File: config.mk
export PLATFORM = ihp-sg13g2
export DESIGN_NAME = tv80_prefix_seq_flat
export DESIGN_NICKNAME = d
export VERILOG_FILES = /design/src/rtl/tv80_pkg.sv /design/src/rtl/tv80_prefix_seq_if.sv /design/src/rtl/tv80_prefix_seq.sv /design/src/flat_wrapper.sv
export SDC_FILE = /design/constraint.sdc
export NUM_CORES = 1
export LEC_CHECK = 0
export BUFFER_PORTS_ARGS = -buffer_cell sg13g2_buf_2
export CAP_MARGIN = 5
export CORE_MARGIN = 22
export CORE_UTILIZATION = 50
export CTS_CLUSTER_SIZE = 5
export DETAILED_ROUTE_END_ITERATION = 16
export HOLD_SLACK_MARGIN = 0.15
export PLACE_DENSITY = 0.78
export SYNTH_ARGS = -nofsm -noshare
export SYNTH_HDL_FRONTEND = slang
export SYNTH_SLANG_ARGS = --single-unit
File: constraint.sdc
create_clock -name clk -period 1.1 [get_ports clk]
set_input_delay 0.055 -clock clk [delete_from_list [all_inputs] [get_ports clk]]
set_output_delay 0.055 -clock clk [all_outputs]
set_load 0.03 [all_outputs]
File: src/rtl/tv80_pkg.sv
// Shared types and constants for the tv80 opcode-prefix sequencer.
//   grp_t       : instruction group reported with each decoded record
//   idx_t       : index-register selection (HL / IX / IY)
//   pfx_state_t : prefix-chain FSM states
//   PFX_*       : the four prefix byte values
package tv80_pkg;

  typedef enum logic [1:0] {
    GRP_BASE = 2'b00,
    GRP_CB   = 2'b01,
    GRP_ED   = 2'b10,
    GRP_XYCB = 2'b11
  } grp_t;

  typedef enum logic [1:0] {
    IDX_HL = 2'b00,
    IDX_IX = 2'b01,
    IDX_IY = 2'b10
  } idx_t;

  localparam logic [7:0] PFX_DD = 8'hDD;
  localparam logic [7:0] PFX_FD = 8'hFD;
  localparam logic [7:0] PFX_ED = 8'hED;
  localparam logic [7:0] PFX_CB = 8'hCB;

  typedef enum logic [2:0] {
    S_IDLE,
    S_P_XY,
    S_P_CB,
    S_P_ED,
    S_XYCB_D,
    S_XYCB_OP
  } pfx_state_t;

endpackage

File: src/rtl/tv80_prefix_seq_if.sv
// Byte-in / record-out bus of the tv80 prefix sequencer.
//   byte_valid/byte_ready/byte_in : fetched opcode/displacement byte stream
//   instr_valid/instr_ready       : decoded-record handshake
//   opcode, grp, idx, disp, nprefix : decoded record fields
//   in_prefix, int_ok             : sequence status
// master = the sequencer, slave = the fetch/executor side.
interface tv80_prefix_seq_if #(
  parameter int unsigned PFX_CNT_W = 4
);
  logic                 byte_valid;
  logic                 byte_ready;
  logic [7:0]           byte_in;
  logic                 instr_valid;
  logic                 instr_ready;
  logic [7:0]           opcode;
  logic [1:0]           grp;
  logic [1:0]           idx;
  logic [7:0]           disp;
  logic [PFX_CNT_W-1:0] nprefix;
  logic                 in_prefix;
  logic                 int_ok;

  modport master (
    input  byte_valid, byte_in, instr_ready,
    output byte_ready, instr_valid, opcode, grp, idx, disp, nprefix,
           in_prefix, int_ok
  );

  modport slave (
    output byte_valid, byte_in, instr_ready,
    input  byte_ready, instr_valid, opcode, grp, idx, disp, nprefix,
           in_prefix, int_ok
  );
endinterface

File: src/rtl/tv80_prefix_seq.sv
// tv80 opcode-prefix sequencer.
// Consumes fetched bytes, follows DD/FD/CB/ED prefix chains (including
// DD/FD CB d op) and emits one registered record per instruction.
//   clk, reset : clock, asynchronous active-high reset
//   bus        : tv80_prefix_seq_if.master (byte stream in, record out,
//                in_prefix / int_ok status)
module tv80_prefix_seq
  import tv80_pkg::*;
#(
  parameter int unsigned PFX_CNT_W = 4
) (
  input  logic               clk,
  input  logic               reset,
  tv80_prefix_seq_if.master  bus
);

  pfx_state_t           state_q, state_d;
  idx_t                 idx_q, idx_d;
  logic [PFX_CNT_W-1:0] cnt_q, cnt_d;
  logic [7:0]           disp_q, disp_d;

  logic                 rec_vld_q;
  logic [7:0]           rec_op_q;
  grp_t                 rec_grp_q;
  idx_t                 rec_idx_q;
  logic [7:0]           rec_disp_q;
  logic [PFX_CNT_W-1:0] rec_np_q;

  logic                 accept;
  logic                 emit;
  grp_t                 e_grp;
  idx_t                 e_idx;
  logic [PFX_CNT_W-1:0] cnt_base;
  idx_t                 idx_base;

  function automatic logic [PFX_CNT_W-1:0] sat_inc(input logic [PFX_CNT_W-1:0] v);
    return (v == '1) ? v : v + 1'b1;
  endfunction

  // One-deep skid: a new byte may land while the record is being taken.
  assign bus.byte_ready = !rec_vld_q || bus.instr_ready;
  assign accept         = bus.byte_valid && bus.byte_ready;

  always_comb begin
    state_d = state_q;
    idx_d   = idx_q;
    cnt_d   = cnt_q;
    disp_d  = disp_q;
    emit    = 1'b0;
    e_grp   = GRP_BASE;
    e_idx   = IDX_HL;
    // IDLE starts a fresh sequence regardless of leftovers in the registers.
    if (state_q == S_IDLE) begin
      cnt_base = '0;
      idx_base = IDX_HL;
    end else begin
      cnt_base = cnt_q;
      idx_base = idx_q;
    end

    if (accept) begin
      case (state_q)
        S_IDLE, S_P_XY: begin
          if (bus.byte_in == PFX_DD) begin
            state_d = S_P_XY;
            idx_d   = IDX_IX;
            cnt_d   = sat_inc(cnt_base);
          end else if (bus.byte_in == PFX_FD) begin
            state_d = S_P_XY;
            idx_d   = IDX_IY;
            cnt_d   = sat_inc(cnt_base);
          end else if (bus.byte_in == PFX_ED) begin
            state_d = S_P_ED;
            idx_d   = IDX_HL;
            cnt_d   = sat_inc(cnt_base);
          end else if (bus.byte_in == PFX_CB) begin
            if (state_q == S_IDLE) begin
              state_d = S_P_CB;
            end else begin
              state_d = S_XYCB_D;
            end
            idx_d = idx_base;
            cnt_d = sat_inc(cnt_base);
          end else begin
            emit  = 1'b1;
            e_grp = GRP_BASE;
            e_idx = idx_base;
          end
        end
        S_P_CB: begin
          emit  = 1'b1;
          e_grp = GRP_CB;
        end
        S_P_ED: begin
          emit  = 1'b1;
          e_grp = GRP_ED;
        end
        S_XYCB_D: begin
          disp_d  = bus.byte_in;
          state_d = S_XYCB_OP;
        end
        S_XYCB_OP: begin
          emit  = 1'b1;
          e_grp = GRP_XYCB;
          e_idx = idx_q;
        end
        default: state_d = S_IDLE;
      endcase

      if (emit) begin
        state_d = S_IDLE;
        idx_d   = IDX_HL;
        cnt_d   = '0;
      end
    end
  end

  always_ff @(posedge clk or posedge reset) begin
    if (reset) begin
      state_q <= S_IDLE;
      idx_q   <= IDX_HL;
      cnt_q   <= '0;
      disp_q  <= '0;
    end else begin
      state_q <= state_d;
      idx_q   <= idx_d;
      cnt_q   <= cnt_d;
      disp_q  <= disp_d;
    end
  end

  // Record register: overwritten with no bubble when a final byte lands
  // in the same cycle the previous record is taken.
  always_ff @(posedge clk or posedge reset) begin
    if (reset) begin
      rec_vld_q  <= 1'b0;
      rec_op_q   <= '0;
      rec_grp_q  <= GRP_BASE;
      rec_idx_q  <= IDX_HL;
      rec_disp_q <= '0;
      rec_np_q   <= '0;
    end else if (accept && emit) begin
      rec_vld_q  <= 1'b1;
      rec_op_q   <= bus.byte_in;
      rec_grp_q  <= e_grp;
      rec_idx_q  <= e_idx;
      rec_disp_q <= (e_grp == GRP_XYCB) ? disp_q : '0;
      rec_np_q   <= cnt_base;
    end else if (bus.instr_ready) begin
      rec_vld_q  <= 1'b0;
    end
  end

  assign bus.instr_valid = rec_vld_q;
  assign bus.opcode      = rec_op_q;
  assign bus.grp         = rec_grp_q;
  assign bus.idx         = rec_idx_q;
  assign bus.disp        = rec_disp_q;
  assign bus.nprefix     = rec_np_q;
  assign bus.in_prefix   = (state_q != S_IDLE);
  assign bus.int_ok      = (state_q == S_IDLE) && !rec_vld_q;

endmodule

File: src/flat_wrapper.sv
// flat-port wrapper written by rule: the top's interface ports become plain ports
module tv80_prefix_seq_flat import tv80_pkg::*;
#(
  parameter int unsigned PFX_CNT_W = 4
)
  (clk, reset, bus_byte_valid, bus_byte_in, bus_instr_ready, bus_byte_ready, bus_instr_valid, bus_opcode, bus_grp, bus_idx, bus_disp, bus_nprefix, bus_in_prefix, bus_int_ok);
  tv80_prefix_seq_if #(.PFX_CNT_W(PFX_CNT_W)) bus_i ();
  input  logic clk;
  input  logic reset;
  input wire logic [$bits(bus_i.byte_valid)-1:0] bus_byte_valid;
  input wire logic [$bits(bus_i.byte_in)-1:0] bus_byte_in;
  input wire logic [$bits(bus_i.instr_ready)-1:0] bus_instr_ready;
  output wire logic [$bits(bus_i.byte_ready)-1:0] bus_byte_ready;
  output wire logic [$bits(bus_i.instr_valid)-1:0] bus_instr_valid;
  output wire logic [$bits(bus_i.opcode)-1:0] bus_opcode;
  output wire logic [$bits(bus_i.grp)-1:0] bus_grp;
  output wire logic [$bits(bus_i.idx)-1:0] bus_idx;
  output wire logic [$bits(bus_i.disp)-1:0] bus_disp;
  output wire logic [$bits(bus_i.nprefix)-1:0] bus_nprefix;
  output wire logic [$bits(bus_i.in_prefix)-1:0] bus_in_prefix;
  output wire logic [$bits(bus_i.int_ok)-1:0] bus_int_ok;
  assign bus_i.byte_valid = bus_byte_valid;
  assign bus_i.byte_in = bus_byte_in;
  assign bus_i.instr_ready = bus_instr_ready;
  assign bus_byte_ready = bus_i.byte_ready;
  assign bus_instr_valid = bus_i.instr_valid;
  assign bus_opcode = bus_i.opcode;
  assign bus_grp = bus_i.grp;
  assign bus_idx = bus_i.idx;
  assign bus_disp = bus_i.disp;
  assign bus_nprefix = bus_i.nprefix;
  assign bus_in_prefix = bus_i.in_prefix;
  assign bus_int_ok = bus_i.int_ok;
  tv80_prefix_seq #(.PFX_CNT_W(PFX_CNT_W)) u_core (.clk(clk), .reset(reset), .bus(bus_i));
endmodule
; Yosys cells after proc, flatten, opt, wreduce, memory -nomap -nowiden
; Cells that the tools add are included.
[word_totals]
register_bits = 42
inputBits = 12
[op_classes]
addsub = 1
eq_ne = 13
muxes = 40
reduce_logical = 15
[op_table]
columns = op, n
row1 = $eq 8x8->1 const B, 4
row2 = $mux 4, 8
row3 = $mux 2, 13
row4 = $mux 3, 6
row5 = $pmux 3 s3, 1
row6 = $mux 1, 8
row7 = $mux 8, 1
row8 = $eq 3x2->1 const B, 2
row9 = $eq 3x3->1 const B, 2
row10 = $ne 6x1->1 const B, 1
row11 = $pmux 2 s3, 1
row12 = $reduce_and 3->1, 2
row13 = $reduce_bool 5->1, 1
row14 = $add 4x1->4 const B, 1
row15 = $eq 4x4->1 const B, 1
row16 = $pmux 2 s2, 1
row17 = $reduce_bool 2->1, 2
row18 = $eq 3x1->1 const B, 1
row19 = $logic_and 1x1->1, 3
row20 = $logic_not 3->1, 1
row21 = $reduce_bool 3->1, 1
row22 = $reduce_or 3->1, 1
row23 = $eq 2x2->1 const B, 1
row24 = $ne 2x1->1 const B, 1
row25 = other kinds (5), 5

; Longest topological paths before layout
; Gate-level depths: netlist of run 1.
[depth]
word_depth = 10
mapped_depth = 9
depth_no_buf = 5

; Least setup slack after synthesis of run 1
; No wires, ideal clock.
[synth_timing]
path_type = register to register
from = register u_core.rec_vld_q, in the netlist u_core.bus.instr_valid
to = register u_core.rec_idx_q[0], in the netlist u_core.bus.idx[0]
setup_ps = 119
t_arrival_ps = 1096
required_ps = 981
setup_slack_ps = -115
path_stages_with_launch = 7
path_cell_list = dfrbpq_1 -> nand2b_1 -> and2_1 -> nand3_1 -> buf_1 -> o21ai_1 -> a21o_1
[synth_between]
elab_chain_len = 5
elab_cells_between_ends = 6
classes_between = mux (2) / reduce/logical (4)
[synth_rtl]
columns = item, line_no
row1 = from (decl), tv80_prefix_seq.sv:22  ; logic rec_vld_q;
row2 = from (signal assigned), tv80_prefix_seq.sv:136  ; rec_vld_q <= 1'b0;
row3 = from (signal assigned), tv80_prefix_seq.sv:143  ; rec_vld_q <= 1'b1;
row4 = from (signal assigned), tv80_prefix_seq.sv:150  ; rec_vld_q <= 1'b0;
row5 = $logic_not 1->1 (*), tv80_prefix_seq.sv:41  ; assign bus.byte_ready = !rec_vld_q || bus.instr_ready;
row6 = $logic_or 1x1->1 (*), tv80_prefix_seq.sv:41
row7 = named net bus_byte_ready, flat_wrapper.sv:13  ; output wire logic [$bits(bus_i.byte_ready)-1:0] bus_byte_ready;
row8 = $logic_and 1x1->1 (*), tv80_prefix_seq.sv:42  ; assign accept = bus.byte_valid && bus.byte_ready;
row9 = $mux 1, tv80_prefix_seq.sv:61  ; if (accept) begin
row10 = $logic_and 1x1->1, tv80_prefix_seq.sv:142  ; end else if (accept && emit) begin
row11 = to (signal assigned), tv80_prefix_seq.sv:146  ; rec_idx_q <= e_idx;
row12 = to (decl), tv80_prefix_seq.sv:25  ; idx_t rec_idx_q;
; Mark *: on every way through the listed nets, which the timed path passes. The rest lies on a longest branch.
; A chain may end at the register's enable or synchronous reset.

; Worst setup path after layout of run 1
[layout_timing]
from = register u_core.state_q[1]
to = register u_core.rec_np_q[0], in the netlist u_core.bus.nprefix[0]
[layout_between]
elab_chain_len = 6
elab_cells_between_ends = 12
classes_between = eq/ne (4) / mux (4) / reduce/logical (4)
[layout_rtl]
columns = item, line_no
row1 = from (decl), tv80_prefix_seq.sv:17  ; pfx_state_t state_q, state_d;
row2 = from (signal assigned), tv80_prefix_seq.sv:125  ; state_q <= state_d;
row3 = $eq 3x2->1 (tied with other cells), tv80_prefix_seq.sv:62  ; case (state_q)
row4 = $reduce_or 3->1 (no source line) / $reduce_or 2->1 (equally long branches), --
row5 = $pmux 1 s2, tv80_prefix_seq.sv:62
row6 = $mux 1 (2 in series), tv80_prefix_seq.sv:61
row7 = $logic_and 1x1->1, tv80_prefix_seq.sv:142
row8 = to (signal assigned), tv80_prefix_seq.sv:148  ; rec_np_q <= cnt_base;
row9 = to (decl), tv80_prefix_seq.sv:27  ; logic [PFX_CNT_W-1:0] rec_np_q;
; Parallel ways exist; a longest one is shown, timed or not. The select of a mux whose other input is x is not followed.

==> impl_metrics.json, run 1 <==
{
  "outcome": "completed",
  "synthesis.area_per_instance_um2": 18.6,
  "timing.critical_path.fanout_max": 7,
  "synth.top_cells.by_area": "sg13g2_dfrbpq_1 57%, sg13g2_o21ai_1 7.1%, sg13g2_mux2_1 5.1%",
  "fin_total_pwr_w": 0.00539,
  "std_cell_rows": 22,
  "worst_skew_pair.late_latency_ns": 0.22,
  "global_route_wire_length_before_repair_um": 10300,
  "numPlacedInstances": 252,
  "insertedDiodeCount": 0,
  "cts_tree": "done",
  "postSynthRegisterBits": 42,
  "dpl_cell_area_um2": 4040,
  "power_density_nw_per_um2": 1210,
  "min_period_over_period_pct": 98.8,
  "worst_ep_arrival_time_ns": 1.20,
  "worst_clock_skew_ns": 0.00341,
  "crit_type": "reg2reg",
  "route.detailed.vias_per_inst": 5.65,
  "dominant_combinational_cell_family_by_area_after_synthesis": "simple AND/OR/NAND/NOR gates",
  "hold_viol": 0,
  "worst_ep_required_time_ns": 1.21,
  "globalplace.congestion": 0.499,
  "slew-limit-headroom_pct": 90.9,
  "num_io_pins": 40,
  "overflow": 0,
  "num-nets-final": 290,
  "numClockSinks": 42,
  "wirelength_um": 6550,
  "clk_transition_reported_paths_ns": 0.04,
  "post_synth_num_cell_types": 27,
  "final.setup.tns_ns": 0,
  "areaGrowthSynthToFinish_pct": 24.5,
  "seq_area_frac_synth_pct": 57.3,
  "layout-drive-gt1-share_pct": 28.4,
  "hold_path_startpoint": "bus_byte_in[2]",
  "grt_start_max_net_pins": 9,
  "fmax_mhz": 920,
  "r2r-end": "u_core.bus.nprefix[0]",
  "r2r_slack_ns": 0.01,
  "io_buffers": 39,
  "syn_area_um2": 3590,
  "cts.htree.levels": 3,
  "postRouteAntennaNets": 0,
  "nWellTaps": 0,
  "drt_pass1_iterations": 4,
  "grt_use_total_pct": 5.75,
  "postSynthCellCount": 193,
  "first_iter_violations": 137,
  "post_layout_min_period_ns": 1.09,
  "finalSetupViolCount": 0,
  "yosys_warnings": 1,
  "grt_pass1_vias": 1673,
  "clock_tree.buffer_depth": 2,
  "ir_worst_vdd_uv": 17200,
  "rr_startpoint": "u_core.state_q[1]",
  "worstMarginPinSlew_ns": 0.227,
  "synth_mux_area_share_pct": 8.94,
  "synth_xor_xnor_area_share_pct": 0.404,
  "final_cell_count_no_fill": 282,
  "design_area_um2": 4470,
  "hpwlAfterDp_um": 5070,
  "hp-class": "in2reg",
  "pins_over_their_fanout_limit": 0,
  "num_vias": 1593,
  "syn_nets": 205,
  "synth_largest_area_cell": "sg13g2_dfrbpq_1",
  "endpoint_kind": "flip-flop",
  "floorplan.initialDensity_pct": 51.1,
  "drv_cap": 0,
  "synth_simple_gate_area_share_pct": 16.1,
  "ctsRootBufferMaster": "sg13g2_buf_4",
  "dieWidth_um": 129,
  "die_height_um": 129,
  "core-area_um2": 7030,
  "yosysTopAreaCellShare_pct": 57.3,
  "final-max-slew-violation-count": 0,
  "critical_path.endpoint": "u_core.bus.nprefix[0]",
  "timing.reg2reg.worst_path_depth": 6,
  "antenna_found_initial": 0,
  "drc_errors": 0,
  "startpoint": "u_core.state_q[1]",
  "critPathLaunchType": "flip-flop",
  "unrepaired_setup_endpoints_after_global_routing": "true",
  "die-area_um2": 16600,
  "wl_per_cell_um": 23.2,
  "cts_buffers": 9,
  "power.static_leakage_nw": 190,
  "synth_compound_area_share_pct": 9.90
}
[where the power goes]
| group | switching [W] | internal [W] |
|---|---|---|
| registers | 0.000211 | 0.00279 |
| clock network | 0.000329 | 0.000316 |
| logic | 0.000991 | 0.000757 |
| total | 0.00153 | 0.00386 |
[synth_stat cells]
| master | instances |
|---|---|
| sg13g2_buf_2 | 2 |
| sg13g2_a22oi_1 | 4 |
| sg13g2_and3_1 | 1 |
| sg13g2_buf_16 | 1 |
| sg13g2_a221oi_1 | 1 |
| sg13g2_o21ai_1 | 28 |
| sg13g2_nand3_1 | 12 |
| sg13g2_nand2b_2 | 1 |
| sg13g2_or4_1 | 1 |
| sg13g2_nor2_1 | 10 |
| sg13g2_dfrbpq_1 | 42 |
| sg13g2_nand2_1 | 25 |
| sg13g2_and2_1 | 4 |
| sg13g2_nand2b_1 | 6 |
| sg13g2_buf_8 | 3 |
| sg13g2_or2_2 | 1 |
| sg13g2_a21oi_1 | 2 |
| sg13g2_xnor2_1 | 1 |
| sg13g2_buf_1 | 1 |
| sg13g2_mux2_2 | 7 |
| sg13g2_nor3_1 | 2 |
| sg13g2_buf_4 | 1 |
| sg13g2_mux2_1 | 10 |
| sg13g2_inv_1 | 20 |
| sg13g2_a21o_1 | 2 |
| sg13g2_nand4_1 | 3 |
| sg13g2_nor4_1 | 2 |
[critical path, cell delays in order, from the launching register on]
cell and delay, ns:
sg13g2_dfrbpq_2 0.20, sg13g2_nand2b_2 0.12, sg13g2_a221oi_1 0.19, sg13g2_o21ai_1 0.13, sg13g2_buf_2 0.13, sg13g2_buf_8 0.09, sg13g2_mux2_1 0.12
[state kept, by name, indices dropped and copies added (netlist names)]
signal,count
u_core.idx_q,2
u_core.bus.nprefix,4
u_core.cnt_q,4
u_core.bus.idx,2
u_core.disp_q,8
u_core.state_q,3
u_core.bus.opcode,8
u_core.bus.disp,8
u_core.bus.instr_valid,1
u_core.bus.grp,2
[metrics by stage]
step | hold slack, ns | worst slack (ns) | utilization [%]
floorplan | 0.136 | -0.00406 | -
global placement | 0.265 | 0.0370 | 57.5
detailed placement | 0.264 | -0.0191 | 57.5
CTS | 0.181 | 0.00322 | 62.6
global route | 0.213 | -0.0442 | 63.7
finish | 0.189 | 0.0135 | 63.7
[cell usage in the layout (no fill, tap or decap), types with 9 or more instances in the layout]
cell and n:
sg13g2_buf_2 43, sg13g2_nand3_1 12, sg13g2_buf_4 9, sg13g2_mux2_1 10, sg13g2_nand2_1 16, sg13g2_nor2_1 9, sg13g2_o21ai_1 28, sg13g2_buf_1 25
sg13g2_dlygate4sd3_1 11, sg13g2_inv_1 25, sg13g2_dfrbpq_1 40, sg13g2_nand2_2 9
[routing by layer]
| metal | track usage, % | wire length [um] | share of wire (%) | up-vias |
|---|---|---|---|---|
| Metal1 | - | - | - | 865 |
| Metal2 | 15.0 | 3650 | 56 | 702 |
| Metal3 | 8.81 | 2810 | 43 | 26 |
| Metal4 | 0 | 87 | 1.3 | 0 |
| Metal5 | 0 | 0 | 0 | - |
[cells by family (layout without fill, tap and decap cells)]
group,Yosys count,in the layout
AOI/OAI and AO/OA,37,37
xor gates and xnor gates,1,1
buffers and inverters,28,117
DFF,42,42
muxes,17,17
and+or+nand+nor,68,68
[worst min path at each step]
stage	cells after the start	endpoint
floorplan	1	u_core.idx_q[0]
global placement	2	u_core.disp_q[3]
detailed placement	2	u_core.disp_q[0]
CTS	5	u_core.idx_q[1]
global route	5	u_core.idx_q[0]
finish	5	u_core.idx_q[1]
[timing repair]
item | 4_1_cts | 5_1_grt
pin swaps | 0 | 11
endpoints found under the setup margin | 3 | 32
endpoints found under the hold margin | 21 | 0
resized for setup | 3 | 14
setup buffers | 1 | 3
hold buffers | 11 | 0
[layout make-up]
class / count / area (um2)
timing repair buffer: 82 / 822
inverter: 20 / 111
sequential: 42 / 2060
multi-input combinational: 123 / 1320
clock inverter: 6 / 32.7
clock buffer: 9 / 131
fill: 354 / 2550
(Power assumes the default switching activity.)
==> run 2: changes to the inputs <==
--- a/config.mk
+++ b/config.mk
@@ -8,11 +8,11 @@
 export BUFFER_PORTS_ARGS = -buffer_cell sg13g2_buf_2
 export CAP_MARGIN = 5
 export CORE_MARGIN = 22
-export CORE_UTILIZATION = 50
+export CORE_UTILIZATION = 55
 export CTS_CLUSTER_SIZE = 5
 export DETAILED_ROUTE_END_ITERATION = 16
 export HOLD_SLACK_MARGIN = 0.15
-export PLACE_DENSITY = 0.78
+export PLACE_DENSITY = 0.81
 export SYNTH_ARGS = -nofsm -noshare
 export SYNTH_HDL_FRONTEND = slang
 export SYNTH_SLANG_ARGS = --single-unit
==> constraint.sdc (replaced) <==
create_clock -name clk -period 1.13 [get_ports clk]
set_input_delay 0.0565 -clock clk [delete_from_list [all_inputs] [get_ports clk]]
set_output_delay 0.0565 -clock clk [all_outputs]
set_load 0.03 [all_outputs]
==> run 2 against run 1 <==
Combinational power shrank 5%. Utilization is 5.4 points higher. Largest power group unchanged. Sequential power is 3% lower. Highest routed layer unchanged. Clock-buffer cell count did not move. Critical path depth unchanged. Critical path type unchanged. Setup slack improved by 0.063 ns. Clock power is essentially flat. Largest cell class unchanged. Sequential share of layout area grew 0.53 points.
==> impl_metrics.json, run 2 (synthesis gave the netlist of run 1 again) <==
{
  "dominant_delay_contributor_by_cell_family_on_the_critical_path": "compound AO/OA/AOI/OAI gates",
  "min_period_over_period_pct": 93.2,
  "power.static_leakage_nw": 156,
  "design_area_um2": 4420,
  "timing.critical_path.cells": "nand2b_2 -> a221oi_1 -> o21ai_1 -> buf_4 -> buf_1 -> mux2_1",
  "nWellTaps": 0,
  "critical_path.endpoint": "u_core.bus.nprefix[0]",
  "power_density_nw_per_um2": 1180,
  "slew-limit-headroom_pct": 91.9,
  "post_layout_min_period_ns": 1.05,
  "insertedDiodeCount": 0,
  "critPathLaunchType": "flip-flop",
  "drv_cap": 0,
  "route.detailed.vias_per_inst": 5.90,
  "cts_buffers": 9,
  "dieWidth_um": 125,
  "grt_pass1_vias": 1672,
  "unrepaired_setup_endpoints_after_global_routing": "true",
  "first_iter_violations": 116,
  "ir_worst_vdd_uv": 9590,
  "drt_pass1_iterations": 4,
  "num_io_pins": 40,
  "most_used_cells_in_the_layout_excluding_fill_and_tap_cells": "41 x sg13g2_buf_2, 40 x sg13g2_dfrbpq_1, 28 x sg13g2_o21ai_1",
  "overflow": 0,
  "worst_ep_required_time_ns": 1.25,
  "fin_hold_ws_ns": 0.163,
  "cts_tree": "done",
  "grt_use_total_pct": 6.16,
  "std_cell_rows": 21,
  "core-area_um2": 6400,
  "finalSetupViolCount": 0,
  "num_vias": 1616,
  "clock_tree.buffer_depth": 2,
  "hold_viol": 0,
  "layout-drive-gt1-share_pct": 27.0,
  "r2r_slack_ns": 0.08,
  "cp_num_cells": 6,
  "startpoint": "u_core.state_q[1]",
  "hp-class": "in2reg",
  "endpoint_kind": "flip-flop",
  "wirelength_um": 6670,
  "rr_startpoint": "u_core.state_q[1]",
  "fin_ws_ns": 0.0769,
  "worst_clock_skew_ns": 0.00709,
  "cp.buffers_inverters": 2,
  "pins_over_their_fanout_limit": 0,
  "clk_transition_reported_paths_ns": 0.05,
  "preCtsSetupSlack_ns": 0.00206,
  "die_height_um": 125,
  "io_buffers": 39,
  "worstMarginPinSlew_ns": 0.203,
  "dpl_cell_area_um2": 4050,
  "wl_per_cell_um": 24.3,
  "timing.critical_path.fanout_max": 6,
  "areaGrowthSynthToFinish_pct": 23.1,
  "standard_cell_with_the_maximum_stage_delay_on_the_critical_path": "sg13g2_dfrbpq_2",
  "globalplace.congestion": 0.523,
  "drc_errors": 0,
  "postLayoutCoreUtil_pct": 69.1,
  "postRouteAntennaNets": 0,
  "worst_skew_pair.late_latency_ns": 0.23,
  "outcome": "completed",
  "crit_type": "reg2reg",
  "numClockSinks": 42,
  "antenna_found_initial": 0,
  "floorplan.initialDensity_pct": 56.1,
  "num-nets-final": 282,
  "number_of_cells_on_the_worst_hold_path": 3,
  "worst_ep_arrival_time_ns": 1.17,
  "r2r-end": "u_core.bus.nprefix[0]",
  "layout.cells.most_common": "sg13g2_buf_2",
  "cts.htree.levels": 3,
  "die-area_um2": 15600,
  "global_route_wire_length_before_repair_um": 10500,
  "grt_start_max_net_pins": 9,
  "timing.reg2reg.worst_path_depth": 6,
  "worst_path_largest_cell_delay_ns": 0.21,
  "ctsRootBufferMaster": "sg13g2_buf_4",
  "fmax_mhz": 950,
  "final-max-slew-violation-count": 0,
  "hpwlAfterDp_um": 4930
}
## run 2: changes by cell type in the layout (fill, tap and decap cells not counted), sizes merged
cell / delta
buf: -6
dlygate4sd3: -2
## run 2: repair_timing
item	4_1_cts	5_1_grt
hold buffers	8	1
resized for setup	0	9
setup endpoints to repair	0	23
setup buffers	0	4
hold endpoints to repair	20	1
## run 2: cell type report
cell class	instances	area (um2)
Timing Repair Buffer	74	804
Fill cell	297	1980
Sequential cell	42	2060
Clock buffer	9	131
Clock inverter	6	32.7
Multi-Input combinational cell	123	1290
Inverter	20	109
## run 2: how the worst min path moves through the flow
stage / start / slack (ns) / endpoint
6_report: bus_byte_in[4] / 0.16 / u_core.disp_q[4]
5_1_grt: bus_byte_in[4] / 0.16 / u_core.disp_q[4]
4_1_cts: bus_byte_in[4] / 0.15 / u_core.disp_q[4]
3_5_place_dp: bus_byte_in[5] / 0.25 / u_core.idx_q[0]
3_3_place_gp: bus_byte_in[5] / 0.24 / u_core.idx_q[0]
2_1_floorplan: bus_byte_in[5] / 0.14 / u_core.idx_q[0]
## run 2: per-layer routing
metal   track usage (%)  vias to the layer above  routed length [um]
Metal4                0                        0                 201
Metal1                -                      841                   -
Metal2             15.5                      746                3470
Metal3             9.81                       29                3000
Metal5                0                        -                   0
## run 2: worst min-delay path: cells and delay by family
kind / cells / cell delay [ns]
mux: 1 / 0.13
buf+inv: 2 / 0.17
## run 2: power by group
group	internal (W)	switching [W]	total, W
combinational	0.000723	0.000933	0.00166
clock	0.000308	0.000341	0.000649
sequential	0.00272	0.000198	0.00291
total	0.00375	0.00147	0.00522
## run 2: stage by stage
step	cells	setup TNS, ns	power (W)
floorplan	193	0	0.00404
global placement	247	0	0.00449
detailed placement	247	0	0.00452
CTS	270	0	0.00518
global route	274	-0.0199	0.00548
finish	274	0	0.00522
==> run 3: changes to the inputs <==
--- a/config.mk
+++ b/config.mk
@@ -8,11 +8,13 @@
 export BUFFER_PORTS_ARGS = -buffer_cell sg13g2_buf_2
 export CAP_MARGIN = 5
 export CORE_MARGIN = 22
-export CORE_UTILIZATION = 55
+export CORE_UTILIZATION = 56
+export CTS_BUF_LIST = sg13g2_buf_4
 export CTS_CLUSTER_SIZE = 5
 export DETAILED_ROUTE_END_ITERATION = 16
 export HOLD_SLACK_MARGIN = 0.15
-export PLACE_DENSITY = 0.81
+export PLACE_DENSITY = 0.82
+export REMOVE_ABC_BUFFERS = 1
 export SYNTH_ARGS = -nofsm -noshare
 export SYNTH_HDL_FRONTEND = slang
 export SYNTH_SLANG_ARGS = --single-unit
==> run 3 against run 2 <==
Sequential power barely moved. Largest cell class unchanged. Critical path type unchanged. Maximum frequency decreased by 2.1%. Utilization is 1.5 points higher.
==> impl_metrics.json, run 3 (synthesis gave the netlist of run 1 again) <==
{
  "outcome": "completed",
  "numClockSinks": 42,
  "core-area_um2": 6330,
  "timing.critical_path.fanout_max": 6,
  "cts.htree.levels": 3,
  "num_vias": 1578,
  "wl_per_cell_um": 24.1,
  "power_density_nw_per_um2": 1180,
  "worst_clock_skew_ns": 0.00972,
  "grt_start_max_net_pins": 9,
  "worst_skew_pair.late_latency_ns": 0.23,
  "layout.filler_cells": 285,
  "drc_errors": 0,
  "grt_use_total_pct": 5.99,
  "cts_buffers": 9,
  "final.setup.tns_ns": 0,
  "die-area_um2": 15400,
  "worst_ep_required_time_ns": 1.24,
  "preCtsSetupSlack_ns": -0.00434,
  "timing.reg2reg.worst_path_depth": 6,
  "standard_cell_with_the_maximum_stage_delay_on_the_critical_path": "sg13g2_dfrbpq_2",
  "first_iter_violations": 65,
  "post_layout_min_period_ns": 1.08,
  "slew-limit-headroom_pct": 90.8,
  "floorplan.initialDensity_pct": 56.8,
  "share_comb_of_total_power_pct": 32.3,
  "postLayoutCoreUtil_pct": 70.6,
  "io_buffers": 39,
  "wl_metal2_um": 3880,
  "hpwlAfterDp_um": 4920,
  "rr_startpoint": "u_core.state_q[1]",
  "ir_worst_vdd_uv": 8220,
  "global_route_wire_length_before_repair_um": 10100,
  "r2r-end": "u_core.bus.idx[0]",
  "layout.cells.most_common": "sg13g2_buf_2",
  "pins_over_their_fanout_limit": 0,
  "fin_total_pwr_w": 0.00525,
  "nWellTaps": 0,
  "final_cell_count_no_fill": 276,
  "drv_cap": 0,
  "num_io_pins": 40,
  "antenna_found_initial": 0,
  "insertedDiodeCount": 0,
  "areaGrowthSynthToFinish_pct": 24.3,
  "switching_share_pct": 28.5,
  "clock_tree.buffer_depth": 2,
  "drt_pass1_iterations": 4,
  "dieWidth_um": 124,
  "hold_viol": 0,
  "layout-drive-gt1-share_pct": 29.3,
  "timing.critical_path.cells": "nand2b_2 -> a221oi_1 -> o21ai_1 -> buf_4 -> and2_1 -> a21o_1",
  "metal4_length_um": 130,
  "unrepaired_setup_endpoints_after_global_routing": "true",
  "grt_pass1_vias": 1559,
  "die_height_um": 124,
  "num-nets-final": 284,
  "crit_type": "reg2reg",
  "clkPwrFrac_pct": 12.2,
  "hp-class": "in2async",
  "route.detailed.vias_per_inst": 5.72,
  "fin_ws_ns": 0.0540,
  "wirelength_um": 6640,
  "worst_path_largest_cell_delay_ns": 0.21,
  "min_period_over_period_pct": 95.2,
  "std_cell_rows": 21,
  "worstMarginPinSlew_ns": 0.231,
  "most_used_cells_in_the_layout_excluding_fill_and_tap_cells": "43 x sg13g2_buf_2, 41 x sg13g2_dfrbpq_1, 28 x sg13g2_o21ai_1",
  "clk_transition_reported_paths_ns": 0.05,
  "critPathLaunchType": "flip-flop",
  "fmax_mhz": 929,
  "postRouteAntennaNets": 0,
  "final-max-slew-violation-count": 0,
  "endpoint_kind": "flip-flop",
  "ctsRootBufferMaster": "sg13g2_buf_4",
  "finalSetupViolCount": 0,
  "numPlacedInstances": 248,
  "power.sequential.fraction_pct": 55.5,
  "r2r_slack_ns": 0.05,
  "overflow": 0,
  "net-switching-power_w": 0.00150,
  "cts_tree": "done",
  "power.static_leakage_nw": 148,
  "worst_ep_arrival_time_ns": 1.18,
  "dr_wl_metal3_um": 2630,
  "globalplace.congestion": 0.492,
  "p_int_w": 0.00375
}
## run 3: critical path: cells and delay by family, from the launching register on
kind                   cells  cell delay, ns
AOI/OAI and AO/OA          3            0.40
and+or+nand+nor            2            0.21
buffers and inverters      1            0.13
DFF                        1            0.21
## run 3: worst max path at each step
stage	start	end	depth (start not counted)
3_5_place_dp	bus_byte_in[5]	u_core.bus.disp[2]	8
6_report	u_core.state_q[1]	u_core.bus.idx[0]	6
4_1_cts	u_core.state_q[1]	bus_int_ok	5
2_1_floorplan	u_core.state_q[1]	u_core.bus.idx[0]	5
5_1_grt	u_core.state_q[1]	u_core.bus.disp[2]	7
3_3_place_gp	bus_byte_in[5]	u_core.bus.opcode[6]	6
## run 3: final cells by class
class | count | area, um2 | share of cell area (%)
clock buffer | 9 | 131 | 2.92
timing repair buffer | 76 | 815 | 18.2
clock inverter | 6 | 32.7 | 0.731
multi-input combinational | 123 | 1320 | 29.5
sequential | 42 | 2060 | 46.1
inverter | 20 | 111 | 2.48
## run 3: power groups by stage
| stage | clock (W) | sequential [W] | combinational [W] |
|---|---|---|---|
| floorplan | 0 | 0.00320 | 0.000694 |
| global placement | 0 | 0.00290 | 0.00152 |
| detailed placement | 0 | 0.00292 | 0.00155 |
| CTS | 0.000654 | 0.00290 | 0.00158 |
| global route | 0.000704 | 0.00295 | 0.00183 |
| finish | 0.000639 | 0.00292 | 0.00170 |
## run 3: through the flow
step	area, um2	hold WS [ns]
after floorplan	3440	0.138
after global placement	3990	0.238
after detailed placement	3990	0.240
after CTS	4340	0.169
after global routing	4470	0.180
final	4470	0.175
## run 3: metal layers
metal	up-vias	share of wire [%]	GRT usage, %
Metal5	-	0	0
Metal4	0	2.0	0
Metal3	30	40	8.25
Metal2	696	58	16.8
Metal1	852	-	-
## run 3: what timing repair did
action / 4_1_cts / 5_1_grt
pin swaps: 0 / 5
hold buffers: 11 / 0
endpoints found under the hold margin: 20 / 0
cloned: 0 / 0
endpoints found under the setup margin: 2 / 34
setup buffers: 0 / 2
resized for setup: 1 / 22
